[src/rtl/seq_multiplier.sv]
// seq_multiplier: sequential shift-and-add multiplier with a start/ready/valid handshake.
// Takes WIDTH-bit operands and returns a 2*WIDTH-bit product over WIDTH RUN cycles.
// Optional build macro: SEQ_MULT_SIGNED_EN, which selects two's-complement operands
// (sign-magnitude core with a final conditional negate).
// Without the macro the design is purely unsigned.
module seq_multiplier #(
  parameter  int WIDTH = 4,
  localparam int CNT_W = $clog2(WIDTH + 1)
) (
  input  logic                 clk,
  input  logic                 rst,
  input  logic                 start,
  input  logic [WIDTH-1:0]     a,
  input  logic [WIDTH-1:0]     b,
  output logic                 ready,
  output logic                 busy,
  output logic                 valid,
  output logic [2*WIDTH-1:0]   product
);

  typedef enum logic [1:0] {
    IDLE = 2'd0,
    RUN  = 2'd1,
    DONE = 2'd2
  } state_t;

  state_t               state_r;
  logic [2*WIDTH-1:0]   mcand_r;
  logic [WIDTH-1:0]     mplier_r;
  logic [2*WIDTH-1:0]   acc_r;
  logic [CNT_W-1:0]     cnt_r;

  logic [WIDTH-1:0]     a_mag_s;
  logic [WIDTH-1:0]     b_mag_s;
  logic [2*WIDTH-1:0]   sum_s;
  logic [2*WIDTH-1:0]   result_s;

`ifdef SEQ_MULT_SIGNED_EN
  logic                 sign_r;

  // Magnitude of a two's-complement value; the most negative value maps to 2^(W-1).
  function automatic logic [WIDTH-1:0] abs_val(input logic [WIDTH-1:0] v);
    if (v[WIDTH-1]) begin
      abs_val = (~v) + {{(WIDTH-1){1'b0}}, 1'b1};
    end else begin
      abs_val = v;
    end
  endfunction

  // Operand magnitudes and sign-corrected final product.
  always_comb begin
    a_mag_s  = abs_val(a);
    b_mag_s  = abs_val(b);
    result_s = sum_s;
    if (sign_r) begin
      result_s = (~sum_s) + {{(2*WIDTH-1){1'b0}}, 1'b1};
    end else begin
      result_s = sum_s;
    end
  end

  // Result sign, captured with the operands on the accepted start edge.
  always_ff @(posedge clk) begin
    if (rst) begin
      sign_r <= 1'b0;
    end else if (state_r == IDLE && start) begin
      sign_r <= a[WIDTH-1] ^ b[WIDTH-1];
    end else begin
      sign_r <= sign_r;
    end
  end
`else
  // Unsigned build: operands pass straight through and the accumulator is the product.
  always_comb begin
    a_mag_s  = a;
    b_mag_s  = b;
    result_s = sum_s;
  end
`endif

  // Accumulator value after this RUN step (conditional add of the shifted multiplicand).
  always_comb begin
    sum_s = acc_r;
    if (mplier_r[0]) begin
      sum_s = acc_r + mcand_r;
    end else begin
      sum_s = acc_r;
    end
  end

  // Control FSM and datapath registers; every handshake output is registered here.
  always_ff @(posedge clk) begin
    if (rst) begin
      state_r  <= IDLE;
      mcand_r  <= '0;
      mplier_r <= '0;
      acc_r    <= '0;
      cnt_r    <= '0;
      product  <= '0;
      ready    <= 1'b1;
      busy     <= 1'b0;
      valid    <= 1'b0;
    end else begin
      case (state_r)
        IDLE: begin
          valid <= 1'b0;
          if (start) begin
            mcand_r  <= {{WIDTH{1'b0}}, a_mag_s};
            mplier_r <= b_mag_s;
            acc_r    <= '0;
            cnt_r    <= '0;
            ready    <= 1'b0;
            busy     <= 1'b1;
            state_r  <= RUN;
          end else begin
            ready    <= 1'b1;
            busy     <= 1'b0;
            state_r  <= IDLE;
          end
        end
        RUN: begin
          acc_r    <= sum_s;
          mcand_r  <= mcand_r << 1;
          mplier_r <= mplier_r >> 1;
          cnt_r    <= cnt_r + CNT_W'(1);
          if (cnt_r == CNT_W'(WIDTH - 1)) begin
            product <= result_s;
            busy    <= 1'b0;
            valid   <= 1'b1;
            state_r <= DONE;
          end else begin
            busy    <= 1'b1;
            valid   <= 1'b0;
            state_r <= RUN;
          end
        end
        DONE: begin
          // start is deliberately not looked at here: requests are never queued.
          valid   <= 1'b0;
          ready   <= 1'b1;
          busy    <= 1'b0;
          state_r <= IDLE;
        end
        default: begin
          valid   <= 1'b0;
          ready   <= 1'b1;
          busy    <= 1'b0;
          state_r <= IDLE;
        end
      endcase
    end
  end

endmodule

[config.mk]
export PLATFORM = ihp-sg13g2
export DESIGN_NAME = seq_multiplier
export DESIGN_NICKNAME = d
export VERILOG_FILES = /design/src/rtl/seq_multiplier.sv
export SDC_FILE = /design/constraint.sdc
export NUM_CORES = 1
export LEC_CHECK = 0
export BUFFER_PORTS_ARGS = -buffer_cell sg13g2_buf_1
export CORE_MARGIN = 24
export CORE_UTILIZATION = 40
export CTS_BUF_LIST = sg13g2_buf_8
export CTS_CLUSTER_DIAMETER = 150
export DETAILED_ROUTE_END_ITERATION = 16
export PLACE_DENSITY_LB_ADDON = 0.25
export SKIP_CTS_REPAIR_TIMING = 1
export SLEW_MARGIN = 20
export SYNTH_ARGS = -nofsm -noshare
export SYNTH_HDL_FRONTEND = slang
export SYNTH_SLANG_ARGS = --single-unit
[constraint.sdc]
create_clock -name clk -period 1.7 [get_ports clk]
set_clock_uncertainty 0.05 [all_clocks]
set_input_delay 0.34 -clock clk [delete_from_list [all_inputs] [get_ports clk]]
set_output_delay 0.34 -clock clk [all_outputs]
set_load 0.01 [all_outputs]
=== Word-level counts from Yosys, hierarchy flattened ===
Cells that the tools add are included.

* Eq/ne operators: 3
* Bitwise logic cells: 1
* $add $sub $neg: 2
* Mux-type cells: 18
* Reduce and logical (&&, ||, !) cells: 5

{| class="wikitable"
|+ Operators by type and width
! kind !! count
|-
| 8-bit one-hot mux with 2 select lines || 2
|-
| 8-bit two-way mux || 3
|-
| 8-bit adder || 1
|-
| 4-bit one-hot mux with 2 select lines || 1
|-
| 3-bit one-hot mux with 2 select lines || 1
|-
| 1-bit two-way mux || 5
|-
| 4-bit two-way mux || 1
|-
| 1-bit one-hot mux with 2 select lines || 2
|-
| 2-bit one-hot mux with 2 select lines || 1
|-
| 2-bit AND reduction || 2
|-
| 3-bit by 1-bit adder with 3-bit output, second input constant || 1
|-
| 3-bit by 2-bit equality test with 1-bit output, second input constant || 1
|-
| 3-bit two-way mux || 1
|-
| 2-bit by 1-bit equality test with 1-bit output, second input constant || 1
|-
| 2-bit zero test || 1
|-
| 2-bit two-way mux || 1
|-
| 2-bit != test, second input constant || 1
|-
| 2-bit nonzero test || 1
|-
| 2-bit OR reduction || 1
|-
| 1-bit inverter || 1
|}

* Flip-flop bits (word level): 36
* Output and inout port bits: 11

=== Depth between registers and ports, before layout ===
* Depth in word-level cells: 3
* Depth in mapped cells: 8

=== Least setup slack after synthesis ===
Ideal clock, no wire load.

* Path type: flip-flop to flip-flop
* Start point: reg mcand_r[3]
* End point: reg product[7]
* Setup slack: 205 ps
* Setup time: 124 ps
* Arrival time: 1,321 ps
* Cell stages (with the launch flop): 8
* Path through: dfrbpq_1 a22oi_1 o21ai_1 a221oi_1 or4_1 nor4_2 nor2b_1 or4_1

* Word-level cells in the longest chain between the ends: 2

{| class="wikitable"
|+ RTL lines
! item !! RTL line !! text
|-
| start: declaration || 28 || <nowiki>logic [2*WIDTH-1:0] mcand_r;</nowiki>
|-
| start signal: assignment || 108 || <nowiki>mcand_r <= {{WIDTH{1'b0}}, a_mag_s};</nowiki>
|-
| start signal: assignment || 123 || <nowiki>mcand_r <= mcand_r << 1;</nowiki>
|-
| 8-bit adder || 85 || <nowiki>sum_s = acc_r + mcand_r;</nowiki>
|-
| 8-bit two-way mux || 84 || <nowiki>if (mplier_r[0]) begin</nowiki>
|-
| end signal: assignment || 127 || <nowiki>product <= result_s;</nowiki>
|-
| end: declaration || 18 || <nowiki>output logic [2*WIDTH-1:0] product</nowiki>
|}

No other way between the ends.
A chain may end at the register's enable or synchronous reset.

=== Final worst setup path ===
Same ends and word-level chain as after synthesis.

==> flow_summary.json <==
{
  "fanout_violations": 0,
  "powerDensity_nw_per_um2": 420,
  "combPwrFrac_pct": 5.9,
  "synth_seq_cells": 35,
  "dr_total_vias": 1937,
  "critical-path-top-delay-family": "simple AND/OR/NAND/NOR gates",
  "cpMostUsedCell": "or4_1",
  "synthFlopType": "dfrbpq_1",
  "switchingPower_w": 0.000325,
  "grt_max_degree": 9,
  "finalSetupViolCount": 0,
  "power_frac_clock_pct": 33.5,
  "cp_slowest_stage_delay_ns": 0.25,
  "num_rows": 25,
  "antenna_found_initial": 0,
  "seq_power_share_pct": 60.6,
  "peakVddDrop_v": 0.00378,
  "cts_tree": "built",
  "worst_slack_ns": 0.112,
  "synth_warnings": 1,
  "worstPathRequired_ns": 1.70,
  "grt_pass1_wl_um": 11900,
  "leakagePower_nw": 301,
  "num_io_pins": 22,
  "drt_iter0_drc": 105,
  "rsz0062_at_grt": "no",
  "synthTopCellsByArea": "dfrbpq_1 (45%), nor2_1 (8.2%), o21ai_1 (4.5%)",
  "whs_ns": 0.244,
  "tap-cell-count": 0,
  "grt_pass1_vias": 2022,
  "globalplace.congestion": 0.482,
  "n_fill_cell": 584,
  "cp_cell_sequence": "a22oi_1 -> o21ai_1 -> a221oi_1 -> or4_1 -> nor4_2 -> nor2b_1 -> or4_1",
  "p_sw_share_pct": 17.1,
  "syn_inst": 258,
  "grt.total_usage_pct": 4.92,
  "max_freq_mhz": 630,
  "yosys.cell_types.count": 33,
  "chipHeight_um": 146,
  "hpwl_um": 5420,
  "start_util_pct": 41.3,
  "htreeDepth": 3,
  "hold_path.class": "flip-flop to flip-flop",
  "global_route.overflow_total": 0,
  "cts.sinks": 35,
  "antenna_left": 0,
  "ctsRootBufferMaster": "buf_8",
  "avgSynthCellArea_um2": 14.8,
  "routed_wl_um": 7060,
  "slowest_stage": "dfrbpq_1",
  "synth_top_cells_by_count": "nor2_1 (43), dfrbpq_1 (35), nand2_1 (20)",
  "worst-setup-path-type": "flip-flop to flip-flop",
  "hold_viol": 0,
  "min_path_cells": 2,
  "syn-cell-area_um2": 3810,
  "max_slew.worst_pin.slew_ns": 0.292,
  "crit_fanout": 6,
  "critical_path_depth": 7,
  "firstDrtPassIters": 4,
  "relSlewSlack_pct": 88.3,
  "end_kind": "flip-flop",
  "route.detailed.vias_per_inst": 5.75,
  "cp_num_buf_inv": 0,
  "cap_violations": 0,
  "cts_made_buffers": 9,
  "rrSetupSlack_ns": 0.11,
  "outcome": "completed",
  "clk_pin_slew_ns": 0.03,
  "core_um2": 9210,
  "cp_data_arrival_time_ns": 1.59,
  "synth_top_area_share_pct": 45.0,
  "layout-drive-gt1-share_pct": 4.45,
  "io_buffers": 21,
  "cts_max_path_buffers": 2,
  "power.internal_w": 0.00157,
  "ys_seq_area_share_pct": 45.0,
  "dp.cells": 322,
  "finalNonFillerCells": 337,
  "post-route-min-period_ns": 1.59,
  "chipWidth_um": 146,
  "nNetsFinal": 345,
  "place_ws_ns": 0.107,
  "reg2reg_depth": 7,
  "area_growth_pct": 18.6,
  "period_share_pct": 93.4,
  "diodes": 0,
  "fin_setup_tns_ns": 0,
  "critPathLaunchType": "flip-flop",
  "wl_per_cell_um": 21.0,
  "die-area_um2": 21200,
  "clk_latency_ns": 0.17,
  "synthMostInstantiatedCell": "nor2_1",
  "final_max_slew_viol_count": 0,
  "drc_errors": 0,
  "synth_top_cell_by_area": "dfrbpq_1"
}
state kept, by name, indices dropped and copies added, names as in the netlist:
| name | cells |
|---|---|
| valid | 1 |
| mplier_r | 4 |
| product | 8 |
| acc_r | 8 |
| ready | 1 |
| mcand_r | 8 |
| cnt_r | 3 |
| state_r | 2 |
area by class of cell:
class                   count  area [um2]  share of cell area [%]
multi-input cells         197        1920                    42.5
flip-flops and latches     35        1710                    38.0
clock buffers               9         212                    4.70
tie cells                  35         254                    5.62
inverters                  10        54.4                    1.21
repair buffers             46         334                    7.39
clock inverters             5        27.2                   0.603
power by group through the flow:
| stage | combinational, W | sequential [W] | clock [W] |
|---|---|---|---|
| final | 0.000112 | 0.00115 | 0.000635 |
| after global routing | 0.000128 | 0.00115 | 0.000694 |
| after CTS | 0.000111 | 0.00115 | 0.000652 |
| after detailed placement | 0.000111 | 0.00116 | 0 |
| after global placement | 0.000110 | 0.00116 | 0 |
| after floorplan | 0.0000799 | 0.00116 | 0 |
through the flow:
stage / utilization, % / area (um2) / total power (W)
after floorplan: - / 4050 / 0.00124
after global placement: 46.3 / 4260 / 0.00127
after detailed placement: 46.3 / 4260 / 0.00127
after CTS: 48.9 / 4500 / 0.00191
after global routing: 49.0 / 4520 / 0.00197
final: 49.0 / 4520 / 0.00190
metal layers:
layer / track usage, % / vias to the layer above / wire (um)
Metal1: - / 1054 / -
Metal2: 11.7 / 867 / 3710
Metal3: 8.23 / 16 / 3220
Metal4: 0.0642 / 0 / 126
Metal5: 0 / - / 0
logic make-up (layout without fill, tap and decap cells):
kind of cell | Yosys count | count (layout) | share of synthesized area [%]
AOI/OAI and AO/OA | 58 | 58 | 15.4
xor gates and xnor gates | 12 | 12 | 4.58
buffers and inverters | 25 | 70 | 4.53
DFF | 35 | 35 | 45.0
muxes | 3 | 3 | 1.48
other | 1 | 35 | 0.191
and+or+nand+nor | 124 | 124 | 28.7
cell usage in the layout, fill, tap and decap left out, drive strengths merged:
| cell type | n |
|---|---|
| nor4 | 7 |
| inv | 15 |
| a21oi | 18 |
| a221oi | 6 |
| o21ai | 19 |
| mux2 | 3 |
| a22oi | 14 |
| or3 | 1 |
| and3 | 2 |
| or2 | 2 |
| nor3 | 15 |
| xor2 | 5 |
| dfrbpq | 35 |
| nor2 | 44 |
| tiehi | 35 |
| nand4 | 3 |
| a21o | 1 |
| nand2 | 21 |
| buf | 55 |
| xnor2 | 7 |
| or4 | 4 |
| nand2b | 3 |
| and2 | 3 |
| nand3 | 8 |
| nor2b | 8 |
| nand3b | 3 |
worst paths after layout:
kind	start	end
hold / removal	product[5]$_SDFFE_PP0P_	product[5]$_SDFFE_PP0P_
setup / recovery	mcand_r[3]$_SDFFE_PP0P_	product[7]$_SDFFE_PP0P_
hold reg to reg	product[5]$_SDFFE_PP0P_	product[5]$_SDFFE_PP0P_
setup reg to reg	mcand_r[3]$_SDFFE_PP0P_	product[7]$_SDFFE_PP0P_
worst min-delay path, stage by stage (launching register included):
cell      delay (ns)
dfrbpq_1        0.17
nand2_1         0.04
a21oi_1         0.05
(Power assumes the default switching activity.)
